--- config.mk ---
export PLATFORM = asap7
export DESIGN_NAME = spi_port_scheduler_flat
export DESIGN_NICKNAME = d
export VERILOG_FILES = /design/src/rtl/spi_port_scheduler_pkg.sv /design/src/rtl/spi_port_scheduler_if.sv /design/src/rtl/spi_port_scheduler_shifter.sv /design/src/rtl/spi_port_scheduler.sv /design/src/flat_wrapper.sv
export SDC_FILE = /design/constraint.sdc
export NUM_CORES = 1
export LEC_CHECK = 0
export BUFFER_PORTS_ARGS = -buffer_cell BUFx2_ASAP7_75t_R
export CAP_MARGIN = 20
export CORE_MARGIN = 1
export CORE_UTILIZATION = 57
export CORNER = WC
export CTS_CLUSTER_SIZE = 16
export DETAILED_ROUTE_END_ITERATION = 10
export GPL_TIMING_DRIVEN = 0
export PLACE_DENSITY = 0.89
export SLEW_MARGIN = 20
export SYNTH_ARGS = -nofsm -noshare
export SYNTH_HDL_FRONTEND = slang
export SYNTH_SLANG_ARGS = --single-unit
export TNS_END_PERCENT = 10
--- constraint.sdc ---
# times in ps, capacitances in fF
create_clock -name io_clock -period 480 [get_ports io_clock]
set_input_delay 24 -clock io_clock [delete_from_list [all_inputs] [get_ports io_clock]]
set_output_delay 24 -clock io_clock [all_outputs]
set_load 1 [all_outputs]
--- src/rtl/spi_port_scheduler_pkg.sv ---
// Shared types and constants for the SPI port scheduler: FSM state encoding,
// byte geometry and a small index helper used by the round-robin arbiter.
package spi_sched_pkg;

   localparam int BYTE_W       = 8;
   localparam int HALF_PERIODS = 2 * BYTE_W;

   typedef enum logic [2:0] {
      IDLE,
      LOAD,
      SHIFT,
      DONE,
      GAP
   } sched_state_t;

   // Successor of idx in a ring of 'modulus' entries.
   function automatic int wrapIncrement(input int idx, input int modulus);
      return (idx + 1 >= modulus) ? 0 : idx + 1;
   endfunction

endpackage

--- src/rtl/spi_port_scheduler_if.sv ---
// Client-side request/response channel of the SPI port scheduler.
// 'master' is the client view, 'slave' is the scheduler view.
interface spi_port_scheduler_if
   import spi_sched_pkg::*;
   #(parameter int REQUESTERS = 2);

   logic [REQUESTERS-1:0]        io_req_valid;
   logic [BYTE_W*REQUESTERS-1:0] io_req_data;
   logic [REQUESTERS-1:0]        io_req_last;
   logic [REQUESTERS-1:0]        io_req_ready;
   logic [REQUESTERS-1:0]        io_rsp_valid;
   logic [BYTE_W-1:0]            io_rsp_data;
   logic [REQUESTERS-1:0]        io_grant;

   modport master (
      output io_req_valid,
      output io_req_data,
      output io_req_last,
      input  io_req_ready,
      input  io_rsp_valid,
      input  io_rsp_data,
      input  io_grant
   );

   modport slave (
      input  io_req_valid,
      input  io_req_data,
      input  io_req_last,
      output io_req_ready,
      output io_rsp_valid,
      output io_rsp_data,
      output io_grant
   );

endinterface

--- src/rtl/spi_port_scheduler_shifter.sv ---
// SPI mode-0 byte shifter: 16 half-periods of CLK_DIV cycles, MOSI MSB first,
// MISO sampled on each SCLK rise, SCLK parked low between bytes.
module spi_byte_shifter
   import spi_sched_pkg::*;
   #(parameter int CLK_DIV = 4)
   (
      input  logic              i_clk,
      input  logic              i_rst,
      input  logic              i_start,
      input  logic [BYTE_W-1:0] i_txByte,
      input  logic              i_miso,
      output logic              o_sclk,
      output logic              o_mosi,
      output logic              o_done,
      output logic [BYTE_W-1:0] o_rxByte
   );

   localparam int            CW      = $clog2(CLK_DIV) + 1;
   localparam logic [CW-1:0] CNT_MAX = CW'(CLK_DIV - 1);
   localparam logic [3:0]    IDX_MAX = 4'(HALF_PERIODS - 1);

   logic              r_active;
   logic              r_sclk;
   logic [CW-1:0]     r_cnt;
   logic [3:0]        r_idx;
   logic [BYTE_W-1:0] r_tx;
   logic [BYTE_W-1:0] r_rx;
   logic              w_halfEnd;

   assign w_halfEnd = r_active && (r_cnt == CNT_MAX);

   // A rising half-period end samples MISO; a falling one advances MOSI.
   always_ff @(posedge i_clk) begin
      if (i_rst) begin
         r_active <= 1'b0;
         r_sclk   <= 1'b0;
         r_cnt    <= '0;
         r_idx    <= '0;
         r_tx     <= '0;
         r_rx     <= '0;
      end else if (!r_active) begin
         if (i_start) begin
            r_active <= 1'b1;
            r_sclk   <= 1'b0;
            r_cnt    <= '0;
            r_idx    <= '0;
            r_tx     <= i_txByte;
         end
      end else if (w_halfEnd) begin
         r_cnt  <= '0;
         r_idx  <= r_idx + 4'd1;
         r_sclk <= ~r_sclk;
         if (!r_sclk) begin
            r_rx <= {r_rx[BYTE_W-2:0], i_miso};
         end else begin
            r_tx <= {r_tx[BYTE_W-2:0], 1'b0};
         end
         if (r_idx == IDX_MAX) begin
            r_active <= 1'b0;
         end
      end else begin
         r_cnt <= r_cnt + 1'b1;
      end
   end

   assign o_sclk   = r_sclk;
   assign o_mosi   = r_tx[BYTE_W-1];
   assign o_done   = w_halfEnd && (r_idx == IDX_MAX);
   assign o_rxByte = r_rx;

endmodule

--- src/rtl/spi_port_scheduler.sv ---
// Shares one SPI master port between REQUESTERS clients: round-robin grant per
// transaction, chip-select held across bursts, SS_GAP idle cycles between owners.
module spi_port_scheduler
   import spi_sched_pkg::*;
   #(
      parameter int REQUESTERS = 2,
      parameter int CLK_DIV    = 4,
      parameter int SS_GAP     = 2
   )
   (
      input  logic                  io_clock,
      input  logic                  io_reset,
      spi_port_scheduler_if.slave   bus,
      output logic                  io_busy,
      output logic                  io_spi0_ss,
      output logic                  io_spi0_sclk,
      output logic                  io_spi0_mosi,
      input  logic                  io_spi0_miso
   );

   localparam int            IW       = (REQUESTERS > 1) ? $clog2(REQUESTERS) : 1;
   localparam int            GW       = (SS_GAP > 1) ? $clog2(SS_GAP) : 1;
   localparam logic [GW-1:0] GAP_LAST = GW'(SS_GAP - 1);

   sched_state_t          r_state;
   logic [REQUESTERS-1:0] r_grant;
   logic [IW-1:0]         r_owner;
   logic [IW-1:0]         r_ptr;
   logic                  r_ss;
   logic                  r_last;
   logic [REQUESTERS-1:0] r_rspValid;
   logic [BYTE_W-1:0]     r_rspData;
   logic [GW-1:0]         r_gapCnt;

   logic [IW-1:0]         w_winLo;
   logic [IW-1:0]         w_winHi;
   logic                  w_hiFound;
   logic [IW-1:0]         w_winner;
   logic [REQUESTERS-1:0] w_winGrant;
   logic [BYTE_W-1:0]     w_txByte;
   logic                  w_ownerValid;
   logic                  w_ownerLast;
   logic                  w_start;
   logic                  w_shiftDone;
   logic [BYTE_W-1:0]     w_rxByte;
   logic [IW-1:0]         w_nextPtr;

   // Round-robin: lowest valid index at or above the pointer, else wrap to the lowest valid.
   always_comb begin
      w_winLo   = '0;
      w_winHi   = '0;
      w_hiFound = 1'b0;
      for (int i = REQUESTERS - 1; i >= 0; i--) begin
         if (bus.io_req_valid[i]) begin
            w_winLo = IW'(i);
            if (IW'(i) >= r_ptr) begin
               w_winHi   = IW'(i);
               w_hiFound = 1'b1;
            end
         end
      end
      w_winner = w_hiFound ? w_winHi : w_winLo;
      for (int i = 0; i < REQUESTERS; i++) begin
         w_winGrant[i] = (IW'(i) == w_winner);
      end
   end

   always_comb begin
      w_txByte     = '0;
      w_ownerValid = 1'b0;
      w_ownerLast  = 1'b0;
      for (int i = 0; i < REQUESTERS; i++) begin
         if (r_grant[i]) begin
            w_txByte     = bus.io_req_data[i*BYTE_W +: BYTE_W];
            w_ownerValid = bus.io_req_valid[i];
            w_ownerLast  = bus.io_req_last[i];
         end
      end
   end

   assign w_start   = (r_state == LOAD) && w_ownerValid;
   assign w_nextPtr = IW'(wrapIncrement(int'(r_owner), REQUESTERS));

   spi_byte_shifter #(.CLK_DIV(CLK_DIV)) u_shifter (
      .i_clk    (io_clock),
      .i_rst    (io_reset),
      .i_start  (w_start),
      .i_txByte (w_txByte),
      .i_miso   (io_spi0_miso),
      .o_sclk   (io_spi0_sclk),
      .o_mosi   (io_spi0_mosi),
      .o_done   (w_shiftDone),
      .o_rxByte (w_rxByte)
   );

   // Transaction FSM; the owner keeps SS low from grant until its last byte completes.
   always_ff @(posedge io_clock) begin
      if (io_reset) begin
         r_state    <= IDLE;
         r_grant    <= '0;
         r_owner    <= '0;
         r_ptr      <= '0;
         r_ss       <= 1'b1;
         r_last     <= 1'b0;
         r_rspValid <= '0;
         r_rspData  <= '0;
         r_gapCnt   <= '0;
      end else begin
         r_rspValid <= '0;
         case (r_state)
            IDLE: begin
               if (|bus.io_req_valid) begin
                  r_grant <= w_winGrant;
                  r_owner <= w_winner;
                  r_ss    <= 1'b0;
                  r_state <= LOAD;
               end
            end
            LOAD: begin
               if (w_ownerValid) begin
                  r_last  <= w_ownerLast;
                  r_state <= SHIFT;
               end
            end
            SHIFT: begin
               if (w_shiftDone) begin
                  r_rspValid <= r_grant;
                  r_rspData  <= w_rxByte;
                  r_state    <= DONE;
               end
            end
            DONE: begin
               if (r_last) begin
                  r_ss     <= 1'b1;
                  r_grant  <= '0;
                  r_ptr    <= w_nextPtr;
                  r_gapCnt <= '0;
                  r_state  <= GAP;
               end else begin
                  r_state <= LOAD;
               end
            end
            GAP: begin
               if (r_gapCnt == GAP_LAST) begin
                  r_state <= IDLE;
               end else begin
                  r_gapCnt <= r_gapCnt + 1'b1;
               end
            end
            default: r_state <= IDLE;
         endcase
      end
   end

   assign bus.io_req_ready = (r_state == LOAD) ? r_grant : '0;
   assign bus.io_rsp_valid = r_rspValid;
   assign bus.io_rsp_data  = r_rspData;
   assign bus.io_grant     = r_grant;
   assign io_busy          = (r_state != IDLE);
   assign io_spi0_ss       = r_ss;

endmodule
--- src/flat_wrapper.sv ---
// flat-port wrapper written by rule: the top's interface ports become plain ports
module spi_port_scheduler_flat import spi_sched_pkg::*;
#(
      parameter int REQUESTERS = 2,
      parameter int CLK_DIV    = 4,
      parameter int SS_GAP     = 2
   )
  (io_clock, io_reset, io_busy, io_spi0_ss, io_spi0_sclk, io_spi0_mosi, io_spi0_miso, bus_io_req_valid, bus_io_req_data, bus_io_req_last, bus_io_req_ready, bus_io_rsp_valid, bus_io_rsp_data, bus_io_grant);
  spi_port_scheduler_if #(.REQUESTERS(REQUESTERS)) bus_i ();
  input  logic io_clock;
  input  logic io_reset;
  output logic io_busy;
  output logic io_spi0_ss;
  output logic io_spi0_sclk;
  output logic io_spi0_mosi;
  input  logic io_spi0_miso;
  input wire logic [$bits(bus_i.io_req_valid)-1:0] bus_io_req_valid;
  input wire logic [$bits(bus_i.io_req_data)-1:0] bus_io_req_data;
  input wire logic [$bits(bus_i.io_req_last)-1:0] bus_io_req_last;
  output wire logic [$bits(bus_i.io_req_ready)-1:0] bus_io_req_ready;
  output wire logic [$bits(bus_i.io_rsp_valid)-1:0] bus_io_rsp_valid;
  output wire logic [$bits(bus_i.io_rsp_data)-1:0] bus_io_rsp_data;
  output wire logic [$bits(bus_i.io_grant)-1:0] bus_io_grant;
  assign bus_i.io_req_valid = bus_io_req_valid;
  assign bus_i.io_req_data = bus_io_req_data;
  assign bus_i.io_req_last = bus_io_req_last;
  assign bus_io_req_ready = bus_i.io_req_ready;
  assign bus_io_rsp_valid = bus_i.io_rsp_valid;
  assign bus_io_rsp_data = bus_i.io_rsp_data;
  assign bus_io_grant = bus_i.io_grant;
  spi_port_scheduler #(.REQUESTERS(REQUESTERS), .CLK_DIV(CLK_DIV), .SS_GAP(SS_GAP)) u_core (.io_clock(io_clock), .io_reset(io_reset), .bus(bus_i), .io_busy(io_busy), .io_spi0_ss(io_spi0_ss), .io_spi0_sclk(io_spi0_sclk), .io_spi0_mosi(io_spi0_mosi), .io_spi0_miso(io_spi0_miso));
endmodule
* After elaboration in Yosys (flattened, before gate mapping) *
Cells that the tools add are included.

storage, ports and cells
  bits in registers = 45
  bits of input ports = 23
  output and inout bits = 18
  word-level logic and storage cells = 105

cells by class
  add/subtract/negate cells = 4
  magnitude comparators = 2
  eq/ne operators = 13
  mux-type cells = 47
  bitwise logic cells = 4
  reductions and logical operators = 20

operator list
  kind                                                             number
  8-bit two-way mux                                                6
  3-bit two-way mux                                                8
  1-bit two-way mux                                                23
  3-bit one-hot mux with 5 select lines                            1
  4-bit two-way mux                                                3
  2-bit by 1-bit != test with 1-bit output, second input constant  6
  2-bit AND reduction                                              6
  3-bit by 2-bit == test with 1-bit output, second input constant  3
  3-bit AND reduction                                              3
  2-bit two-way mux                                                3
  2-bit nonzero test                                               3
  4-bit by 1-bit adder with 4-bit output, second input constant    1
  4-bit == test, second input constant                             1
  1-bit inverter                                                   4
  1-bit one-hot mux with 2 select lines                            2
  2-bit one-hot mux with 2 select lines                            1
  4-bit AND reduction                                              1
  3-bit by 1-bit adder with 3-bit output, second input constant    1
  3-bit by 1-bit == test with 1-bit output, second input constant  1
  3-bit == test, second input constant                             1
  1-bit logical AND                                                3
  3-bit logical NOT                                                1
  3-bit nonzero test                                               1
  3-bit OR reduction                                               1
  6 further kinds                                                  6

* Depth between registers and ports, before layout *
Gate-level depths: netlist of the first run.

  depth after elaboration = 7
  mapped depth = 8
  mapped depth without buffers = 5

* Modules after synthesis *
Synthesis of the first run repeated with hierarchy kept, for this count alone.

unflattened totals
  cells, all modules = 278
  area total of the unflattened synthesis = 35.838 sq um

by module, submodules not included
  module              times used  cells an instance  area each (sq um)
  spi_byte_shifter    1           147                19.216
  spi_port_scheduler  1           131                16.621

* Least setup slack after synthesis of the first run *
OpenSTA, ideal clock, no wires.

  path type = register to register
  from = register u_core.u_shifter.r_active
  to = register u_core.r_rspData[6], in the netlist u_core.bus.io_rsp_data[6]
  setup time = 27.3 ps
  data arrival time = 393.5 ps
  required time = 452.7 ps
  setup slack = 59.2 ps
  stages on the path, launching flop included = 7
  path buffers = 1
  path through = DFFHQNx1 -> OR3x2 -> OR4x2 -> OR2x2 -> NAND2x1 -> OA211x2 -> BUFx3

on the way
  word-level cells in the longest chain between the ends = 3

RTL lines
  item                           RTL line                          RTL
  start: declaration             spi_port_scheduler_shifter.sv:22  logic r_active;
  start signal: assignment       spi_port_scheduler_shifter.sv:35  r_active <= 1'b0;
  start signal: assignment       spi_port_scheduler_shifter.sv:43  r_active <= 1'b1;
  start signal: assignment       spi_port_scheduler_shifter.sv:59  r_active <= 1'b0;
  1-bit logical AND              spi_port_scheduler_shifter.sv:30  assign w_halfEnd = r_active && (r_cnt == CNT_MAX);
  1-bit logical AND              spi_port_scheduler_shifter.sv:68  assign o_done = w_halfEnd && (r_idx == IDX_MAX);
  2-bit AND reduction (no line)  --
  end signal: assignment         spi_port_scheduler.sv:128         r_rspData <= w_rxByte;
  end: declaration               spi_port_scheduler.sv:32          logic [BYTE_W-1:0] r_rspData;

No other way between the ends.
A chain may end at the register's enable or synchronous reset.

* Worst setup path after layout of the first run *
Same ends and word-level chain as after synthesis.

==> results by group, run 1 <==
Run status
  – Run status: complete, no violations

Routing
  – DRC: 0
  – DR WL/cell: approximately 1.5 µm
  – Total number of vias: roughly 2,400
  – Vias per std cell: between 6 and 7
  – First-pass iteration count of the detailed router: 4
  – DRT iter0 DRCs: 57
  – Drt total wl: between 500 and 600 µm
  – Final ANT Viol Nets: 0

Die
  – Total die area: 92.4 µm²
  – Core Box Area: between 50 and 60 µm²
  – Die width: 9.61 µm
  – Num rows: 27
  – I/O pins: roughly 40
  – Initial Util: between 50 and 60%
  – Die height: between 9 and 10 µm

Clock tree
  – TritonCTS Buffers: 5
  – H-Tree Depth: 2
  – Clk slew on worst S/H paths: about 68 ps
  – CTS tree: built
  – Root Buffer: BUFx2
  – Sink Count: 45
  – Worst-Skew Late Latency: approximately 86 ps
  – Bufs on Longest Clock Path: 2
  – Cts repair resizes: 0

Worst hold path
  – Hold depth: 5
  – Hold Path Sink: u_core.u_shifter.r_tx[0]
  – Worst Min Path Start: bus_io_req_data[0]
  – Hold Crit Class: primary input to flip-flop

Final layout
  – Fillers: 281
  – Area Growth Syn to Fin: 20.4%
  – # nets final: approximately 360
  – Post-Layout Cell Count: 387
  – Fraction of layout cells with a size suffix above 1: between 40% and 50%
  – Fin area: between 30 and 40 µm²
  – Diode count: 0

Placed design
  – I/O Buffers: 40
  – Placer Congestion: roughly 0.55
  – Placed cell area: between 30 and 40 µm²
  – Placed instance count: 359
  – Dpl hpwl: ~430 µm

Power and ir drop
  – Leakage: roughly 550 nW
  – Power Density: between 4000 and 5000 nW/µm²
  – Power, Total: approximately 0.18 mW
  – Worst VDD drop: 1.36 mV

Synthesis
  – Distinct cells, synth: 31
  – Largest family of logic cells by synthesized area: simple AND/OR/NAND/NOR gates
  – Syn Area/Cell: approximately 0.12 µm²
  – Xor/xnor share of the synthesized area: 0%
  – Register area share after synthesis: between 30 and 40%
  – YS warnings: 1
  – Simple-gate portion of the synthesized area: between 20% and 30%
  – Synth Net Count: roughly 290
  – Netlist Area Pre-Place: 33.0 µm²
  – Flops & latches, synth: 45
  – Compound-cell area share of the yosys netlist: between 20% and 30%
  – Top cell type by total area after synthesis: DFFHQNx1
  – Synth top area share: 39.7%
  – Post-Synthesis Cells: ~270
  – Adder-Cell Fraction of Synth Area: 0%
  – Area contributors post-synth: DFFHQNx1 40%, NAND2x1 8.2%, OA211x2 7.8%

Setup path
  – Setup crit end kind: flip-flop
  – CP delay by family, top: simple AND/OR/NAND/NOR gates
  – FF-to-FF path depth: 6
  – Slowest stage delay, CP: between 100 and 150 ps
  – Reg-to-Reg Start: u_core.u_shifter.r_active
  – Worst Path Buf+Inv: 1
  – Crit path DAT: around 530 ps
  – Crit path from: u_core.u_shifter.r_active
  – Crit path max fanout: 8
  – Reg2reg setup slack: 23 ps
  – Worst-path cell chain: OR3x2 -> OR4x2 -> OR2x2 -> NAND2x1 -> OA211x2 -> BUFx3
  – Reg2Reg Capture Point: u_core.bus.io_rsp_data[6]
  – Critical-path top delay cell: DFFHQNx1
  – CP Launch Type: flip-flop
  – Critical path type: flip-flop to flip-flop
  – Worst EP required: ~550 ps

Timing
  – Achievable Freq: 2190 MHz
  – Slew HR: between 60% and 70%
  – RSZ-0062 raised after global routing: false
  – Worst-margin pin slew: roughly 96 ps
  – Final Max Tran Viols: 0
  – Final Skew: about 9.5 ps
  – Final Cycle Share: a little over nine tenths
  – Setup_tns: 0 ps
  – Period minus WS final: between 400 and 500 ps
  – Fin. Hold Viols: 0
  – Finish-stage setup viols: 0

GRT
  – Largest net degree at the start of global routing: 16
  – GRT Total Usage: under 10%
  – First-pass GRT wire length: 975 µm
  – Vias in the first global route: approximately 2,300
  – GR Overflow Total: 0

Job
  – Max-Cap Viols: 0
## layer usage
layer | GRT usage, % | vias to the layer above | wire [µm]
M4 | 3.28 | 28 | 63
M1 | - | 1021 | -
M7 | 0 | - | 0
M5 | 2.76 | 0 | 24
M3 | 17.1 | 140 | 300
M6 | 0 | 0 | 0
M2 | 17.1 | 1246 | 207
## sequential cells by signal, summed over array words and instances, names as in the netlist
signal,flops
u_core.r_last,1
u_core.r_owner,1
u_core.u_shifter.r_active,1
u_core.u_shifter.o_rxByte,8
u_core.u_shifter.r_idx,4
u_core.bus.io_rsp_data,8
u_core.u_shifter.r_cnt,3
u_core.r_ptr,1
u_core.bus.io_rsp_valid,2
u_core.u_shifter.o_sclk,1
u_core.u_shifter.r_tx,8
u_core.io_spi0_ss,1
u_core.r_state,3
u_core.r_gapCnt,1
u_core.bus.io_grant,2
## worst register-to-register path, stage by stage, from the launching register on
cell and delay, ps:
DFFHQNx1 120, OR3x2 81, OR4x2 100, OR2x2 57, NAND2x1 17, OA211x2 40
BUFx3 24
## final cells by class
cell class                      count  area (µm²)  share of cell area [%]
Buffer                             32        2.68                    6.75
Clock buffer                        6       0.569                    1.43
Timing Repair Buffer               60        4.37                    11.0
Inverter                           37        1.63                    4.11
Sequential cell                    45        13.1                    33.0
Clock inverter                      2       0.204                   0.514
Multi-Input combinational cell    151        15.6                    39.2
Tap cell                           54        1.57                    3.96
## stage by stage
stage	worst slack, ps	hold WS, ps	util (%)
3_5_place_dp	38.5	76.8	68.1
4_1_cts	26.3	2.14	72.0
5_1_grt	18.4	1.22	72.1
6_report	22.6	5.80	72.1
2_1_floorplan	59.2	34.8	-
3_3_place_gp	41.7	76.9	68.1
## cell usage in the layout, fill, tap and decap left out
master and instances:
OR4x1 2, AND5x1 1, AO222x2 6, AO21x1 8, INVx2 1, AND4x1 1
AO221x2 1, DFFHQNx1 45, OA21x2 1, OA22x2 1, BUFx3 9, INVx5 2
NAND3x1 1, NAND2x1 31, OA211x2 22, NOR2x2 1, OR3x2 1, AO221x1 3
NOR2x1 6, INVx1 36, AO32x1 1, OR3x1 23, BUFx10 1, OR2x2 2
AND2x2 6, BUFx2 85, BUFx6f 3, AND3x1 12, OR4x2 1, AOI22x1 1
AOI21x1 14, OAI21x1 4, OR2x4 1
## how the worst max path moves through the flow
stage | to | slack, ps | cells past startpoint
3_5_place_dp | u_core.bus.io_rsp_data[6] | 39 | 6
5_1_grt | u_core.bus.io_rsp_data[6] | 18 | 6
6_report | u_core.bus.io_rsp_data[6] | 23 | 6
3_3_place_gp | u_core.bus.io_rsp_data[6] | 42 | 6
2_1_floorplan | u_core.bus.io_rsp_data[6] | 59 | 6
4_1_cts | u_core.bus.io_rsp_data[6] | 26 | 6
## cell families (layout without fill, tap and decap cells)
logic type,count (synthesis),count (layout)
AOI/OAI and AO/OA,62,62
DFF,45,45
buffers and inverters,69,137
and+or+nand+nor,89,89
## what timing repair did
action / 4_1_cts / 5_1_grt
hold endpoints to repair: 10 / 1
hold buffers: 19 / 1
setup endpoints to repair: 0 / 0
setup buffers: 0 / 0
## power by group
group          switching [mW]  internal, mW  leakage, nW
combinational          0.0197        0.0179          421
sequential            0.00280        0.0917          115
clock                  0.0300        0.0177         12.5
## synth_stat cells (all sizes together)
library cell  number
BUF               32
OR2                3
NOR2               7
AO221              4
OR4                3
OA22               1
NAND2             31
INV               37
DFFHQN            45
AND4               1
AOI21             14
AND2               6
OAI21              4
AO32               1
OA21               1
AOI22              1
AND3              12
AO21               8
OA211             22
AO222              6
OR3               24
NAND3              1
AND5               1
(Power assumes the default switching activity.)
==> run 2, diff against run 1 <==
--- a/config.mk
+++ b/config.mk
@@ -5,15 +5,16 @@
 export SDC_FILE = /design/constraint.sdc
 export NUM_CORES = 1
 export LEC_CHECK = 0
+export ABC_AREA = 1
 export BUFFER_PORTS_ARGS = -buffer_cell BUFx2_ASAP7_75t_R
 export CAP_MARGIN = 20
 export CORE_MARGIN = 1
-export CORE_UTILIZATION = 57
+export CORE_UTILIZATION = 58
 export CORNER = WC
 export CTS_CLUSTER_SIZE = 16
 export DETAILED_ROUTE_END_ITERATION = 10
 export GPL_TIMING_DRIVEN = 0
-export PLACE_DENSITY = 0.89
+export PLACE_DENSITY = 0.9
 export SLEW_MARGIN = 20
 export SYNTH_ARGS = -nofsm -noshare
 export SYNTH_HDL_FRONTEND = slang
==> results by group, run 2 <==
Setup path
  – CP delay by family, top: compound AO/OA/AOI/OAI gates
  – Worst Path Buf+Inv: 1
  – Crit path top cell by count: AOI21x1
  – Reg2Reg Capture Point: u_core.u_shifter.r_tx[2]
  – Critical path type: flip-flop to flip-flop
  – Setup crit end kind: flip-flop
  – FF-to-FF path depth: 7
  – Reg2reg setup slack: around 60 ps
  – Critical-path top delay cell: DFFHQNx1
  – Crit path DAT: around 480 ps
  – Crit path max fanout: 10
  – Reg-to-Reg Start: u_core.bus.io_grant[1]
  – Worst-path cell chain: INVx4 -> NOR2x2 -> NAND2x1 -> AOI21x1 -> AOI21x1 -> OAI21x1 -> AOI21x1
  – Slowest stage delay, CP: about 120 ps
  – CP Launch Type: flip-flop
  – Worst EP required: around 540 ps

Synthesis
  – Synth top area share: ~36%
  – Register area share after synthesis: 36.1%
  – YS warnings: 1
  – Flops & latches, synth: between 40 and 50
  – Netlist Area Pre-Place: around 36 µm²
  – Distinct cells, synth: 31
  – Area contributors post-synth: DFFHQNx1 36%, AOI21x1 11%, INVx1 5.1%
  – Most numerous cell in the Yosys netlist: DFFHQNx1
  – Top cell type by total area after synthesis: DFFHQNx1
  – Synth Net Count: about 300
  – Post-synth ARST share: 0%
  – Synth Flop Type: DFFHQNx1
  – Syn Area/Cell: 0.133 µm²
  – Post-synth top cells: 45 x DFFHQNx1, 42 x INVx1, 35 x AOI21x1, 18 x NAND2x1, 16 x NOR2x1
  – Post-Synthesis Cells: between 200 and 300

Power and ir drop
  – Leakage: 532 nW
  – Worst VDD drop: around 2 mV
  – Power Density: between 5000 and 6000 nW/µm²

Job
  – Max-Cap Viols: 0

Clock tree
  – H-Tree Depth: 2
  – Post-CTS Hold Buffers: 6
  – Sink Count: 45
  – Worst-Skew Late Latency: 83 ps
  – TritonCTS Buffers: 5
  – Bufs on Longest Clock Path: 2
  – Clk slew on worst S/H paths: 65 ps
  – Root Buffer: BUFx2
  – CTS tree: built
  – Cts repair resizes: 0
  – Post-CTS Setup Repair Bufs: 0

Timing
  – Finish-stage setup viols: 0
  – Final Cycle Share: between 80 and 90%
  – Fin. Hold Viols: 0
  – Setup_tns: 0 ps
  – Slew HR: roughly 56%
  – RSZ-0062 raised after global routing: false
  – Achievable Freq: roughly 2400 MHz
  – Period minus WS final: about 420 ps
  – Final Max Tran Viols: 0
  – Final Skew: between 10 and 15 ps
  – Worst-margin pin slew: around 140 ps

Routing
  – Vias per std cell: approximately 6.3
  – First-pass iteration count of the detailed router: 3
  – Final ANT Viol Nets: 0
  – DRC: 0
  – DRT iter0 DRCs: 53
  – Drt total wl: about 580 µm
  – DR WL/cell: about 1.5 µm
  – Total number of vias: around 2,400

GRT
  – GR Overflow Total: 0
  – Vias in the first global route: around 2,400
  – Largest net degree at the start of global routing: 14
  – GRT Total Usage: under 10%
  – First-pass GRT wire length: around 1000 µm

Worst hold path
  – Hold Crit Class: primary input to flip-flop
  – Hold Path Sink: u_core.bus.io_grant[0]
  – Worst Min Path Start: bus_io_req_valid[0]
  – Hold depth: 4

Placed design
  – Placer Congestion: roughly 0.54
  – Placed cell area: 41.0 µm²
  – I/O Buffers: 40
  – Dpl hpwl: ~450 µm

Final layout
  – Fin util: around 70%
  – Fillers: between 300 and 400
  – Most frequent cells in the layout: 59 x BUFx2, 45 x DFFHQNx1, 42 x INVx1
  – Area of the multi-input gates: roughly 19 µm²
  – Area Growth Syn to Fin: 15.8%
  – # nets final: 350
  – Commonest non-fill, non-tap cell in the layout: BUFx2
  – Diode count: 0
  – Register area: 13.1 µm²
  – Fin area: between 40 and 50 µm²
  – Fraction of layout cells with a size suffix above 1: between 30% and 40%

Die
  – Die width: roughly 9.9 µm
  – Core Box Area: slightly above 60 µm²
  – Die height: between 9 and 10 µm
  – I/O pins: 41
  – Total die area: a little under 100 µm²
  – Initial Util: a little under 60%
  – Num rows: 29

Run status
  – Run status: complete, no violations
-- run 2: layer usage --
metal  up-vias  share of wire, %  global-route usage [%]  wire length [µm]
M1        1005                 -                       -                 -
M2        1290                37                    15.8               216
M3          89                52                    16.1               299
M4          27               7.2                    2.85                42
M5           0               3.6                    2.55                21
M6           0                 0                       0                 0
M7           -                 0                       0                 0
-- run 2: tightest hold or removal path, cell delays in order --
cell and delay, ps:
BUFx2 28, AO21x1 34, NAND2x1 20, AOI21x1 14
-- run 2: layout make-up --
class                      instances  share of cell area [%]
inverter                          46                    5.16
multi-input combinational        168                    46.1
clock buffer                       6                    1.35
tap                               58                    4.02
buffer                            14                    3.91
timing repair buffer              47                    8.14
sequential                        45                    31.2
clock inverter                     1                   0.173
-- run 2: worst max path at each step --
stage	from	to	slack [ps]	depth (start not counted)
6_report	u_core.bus.io_grant[1]	u_core.u_shifter.r_tx[2]	58	7
5_1_grt	u_core.bus.io_grant[1]	u_core.u_shifter.r_tx[6]	41	7
4_1_cts	u_core.bus.io_grant[1]	u_core.u_shifter.r_tx[2]	60	7
3_5_place_dp	u_core.bus.io_grant[1]	u_core.u_shifter.r_idx[0]	70	6
3_3_place_gp	u_core.bus.io_grant[1]	u_core.u_shifter.r_idx[0]	75	6
2_1_floorplan	u_core.bus.io_grant[1]	u_core.u_shifter.r_idx[0]	107	6
-- run 2: logic make-up after synthesis --
group,Yosys count,synth area share [%]
XOR/XNOR,1,0.441
flip-flops,45,36.1
buffers and inverters,60,10.5
AND/OR/NAND/NOR,74,22.2
AO/OA/AOI/OAI,93,30.7
-- run 2: power breakdown --
group          internal (mW)  switching [mW]  total [mW]
registers             0.0974         0.00493       0.102
logic                 0.0403          0.0553      0.0960
clock network         0.0160          0.0272      0.0432
-- run 2: metrics by stage --
stage | setup slack, ps | hold WS (ps) | power, mW | cells
final | 58.3 | 5.36 | 0.242 | 385
after global routing | 41.3 | 4.95 | 0.250 | 385
after CTS | 60.2 | 1.93 | 0.242 | 384
after detailed placement | 69.5 | 67.3 | 0.201 | 371
after global placement | 75.2 | 67.3 | 0.200 | 371
after floorplan | 107 | 41.1 | 0.186 | 273
==> run 3, diff against run 2 <==
--- a/config.mk
+++ b/config.mk
@@ -6,11 +6,13 @@
 export NUM_CORES = 1
 export LEC_CHECK = 0
 export ABC_AREA = 1
+export ABC_CLOCK_PERIOD_IN_PS = 480
 export BUFFER_PORTS_ARGS = -buffer_cell BUFx2_ASAP7_75t_R
 export CAP_MARGIN = 20
 export CORE_MARGIN = 1
 export CORE_UTILIZATION = 58
 export CORNER = WC
+export CTS_BUF_LIST = BUFx16f_ASAP7_75t_R
 export CTS_CLUSTER_SIZE = 16
 export DETAILED_ROUTE_END_ITERATION = 10
 export GPL_TIMING_DRIVEN = 0
==> results by group, run 3 (same netlist as run 2, synthesis figures left out) <==
Final layout
  – Fin area: between 40 and 50 µm²
  – Fraction of layout cells with a size suffix above 1: 29.7%
  – Diode count: 0
  – Area Growth Syn to Fin: 17.4%
  – Most frequent cells in the layout: 47 x BUFx2, 45 x DFFHQNx1, 42 x INVx1
  – Commonest non-fill, non-tap cell in the layout: BUFx2
  – # nets final: 343
  – Post-Layout Cell Count: 378

Timing
  – Final Cycle Share: between 80% and 90%
  – Worst-margin pin slew: approximately 140 ps
  – Finish-stage setup viols: 0
  – Fin. Hold Viols: 0
  – Final Max Tran Viols: 0
  – Period minus WS final: between 400 and 500 ps
  – RSZ-0062 raised after global routing: false
  – Final Skew: between 2 and 3 ps
  – Slew HR: 55.1%
  – Achievable Freq: 2460 MHz
  – Setup_tns: 0 ps

Clock tree
  – Worst-Skew Late Latency: 55 ps
  – CTS tree: built
  – Sink Count: 45
  – TritonCTS Buffers: 5
  – Post-CTS Setup Repair Bufs: 0
  – Post-CTS Hold Buffers: 0
  – Root Buffer: BUFx16f
  – Clk slew on worst S/H paths: around 16 ps
  – H-Tree Depth: 2
  – Bufs on Longest Clock Path: 2
  – Cts repair resizes: 0

Setup path
  – CP Launch Type: flip-flop
  – Crit path DAT: 437 ps
  – FF-to-FF path depth: 7
  – Worst EP required: between 500 and 600 ps
  – Reg2Reg Capture Point: u_core.u_shifter.r_tx[2]
  – Reg-to-Reg Start: u_core.bus.io_grant[1]
  – Setup crit end kind: flip-flop
  – Crit path max fanout: 10
  – Reg2reg setup slack: between 70 and 80 ps
  – Critical path type: flip-flop to flip-flop

Die
  – Die width: about 9.9 µm
  – Die height: approximately 10 µm
  – I/O pins: 41
  – Num rows: 29
  – Total die area: 98.3 µm²
  – Core Box Area: about 62 µm²
  – Initial Util: 58.9%

Routing
  – M3 wire len: slightly above 300 µm
  – DRC: 0
  – First-pass iteration count of the detailed router: 4
  – Total number of vias: 2,410
  – Vias per std cell: 6.38
  – DR top layer: M5
  – DRT M2 WL: ~210 µm
  – Drt total wl: 591 µm
  – Final ANT Viol Nets: 0
  – DRT iter0 DRCs: 34
  – DR WL/cell: ~1.6 µm
  – DR WL M4: ~46 µm

Job
  – Max-Cap Viols: 0

Power and ir drop
  – Leakage: between 500 and 600 nW
  – Part of the power in registers: a little over a third
  – Worst VDD drop: 2.76 mV
  – Gate power share: between 30% and 40%
  – Int Pwr: between 0.15 and 0.2 mW
  – Power Density: a little under 7000 nW/µm²
  – Clk pwr share: a little under a third
  – NetSw: 0.0927 mW
  – Power, Total: between 0.2 and 0.3 mW
  – Sw frac: 32.1%

Worst hold path
  – Hold depth: 2
  – Hold Path Sink: u_core.u_shifter.o_rxByte[0]
  – Hold Crit Class: primary input to flip-flop
  – Worst Min Path Start: io_spi0_miso

GRT
  – GR Overflow Total: 0
  – Vias in the first global route: ~2,400
  – GRT Total Usage: under 10%
  – First-pass GRT wire length: 1010 µm
  – Largest net degree at the start of global routing: 14

Placed design
  – Placer Congestion: 0.535
  – Placed cell area: between 40 and 50 µm²
  – Dpl hpwl: around 450 µm
  – I/O Buffers: 40
  – Placed instance count: roughly 370

Run status
  – Run status: complete, no violations
## run 3: worst max-delay path, stage by stage, from the launching register on
cell      delay, ps
DFFHQNx1        104
INVx4            36
NOR2x2           46
NAND2x1          30
AOI21x1          29
AOI21x1          79
OAI21x1          34
AOI21x1          21
## run 3: metrics by stage
stage	hold WS, ps	utilization (%)	setup slack [ps]
finish	10.1	69.2	73.9
global route	9.57	69.2	56.6
CTS	8.86	69.2	73.6
detailed placement	67.3	66.3	69.5
global placement	67.3	66.3	75.2
floorplan	41.1	-	107
## run 3: metal layers
layer / up-vias / global-route usage (%)
M7: - / 0
M6: 0 / 0
M5: 0 / 3.06
M4: 30 / 3.14
M3: 104 / 16.6
M2: 1285 / 15.9
M1: 991 / -
## run 3: area by class of cell
type | instances | area [µm²]
plain buffers | 14 | 1.65
clock buffers | 5 | 1.60
clock inverters | 2 | 0.131
fillers | 312 | 19.0
inverters | 46 | 2.17
multi-input cells | 168 | 19.4
flip-flops and latches | 45 | 13.1
well taps | 58 | 1.69
repair buffers | 40 | 2.92
## run 3: worst max-delay path by stage
stage | startpoint | endpoint | slack [ps] | cells past startpoint
after global routing | u_core.bus.io_grant[1] | u_core.u_shifter.r_tx[6] | 57 | 7
after floorplan | u_core.bus.io_grant[1] | u_core.u_shifter.r_idx[0] | 107 | 6
after detailed placement | u_core.bus.io_grant[1] | u_core.u_shifter.r_idx[0] | 70 | 6
after global placement | u_core.bus.io_grant[1] | u_core.u_shifter.r_idx[0] | 75 | 6
final | u_core.bus.io_grant[1] | u_core.u_shifter.r_tx[2] | 74 | 7
after CTS | u_core.bus.io_grant[1] | u_core.u_shifter.r_tx[2] | 74 | 7
## run 3: power by group through the flow
stage,Combinational (mW),Clock [mW],Sequential [mW]
3_5_place_dp,0.0948,0,0.106
3_3_place_gp,0.0937,0,0.106
5_1_grt,0.100,0.0930,0.104
2_1_floorplan,0.0805,0,0.106
4_1_cts,0.0954,0.0900,0.104
6_report,0.0949,0.0896,0.104
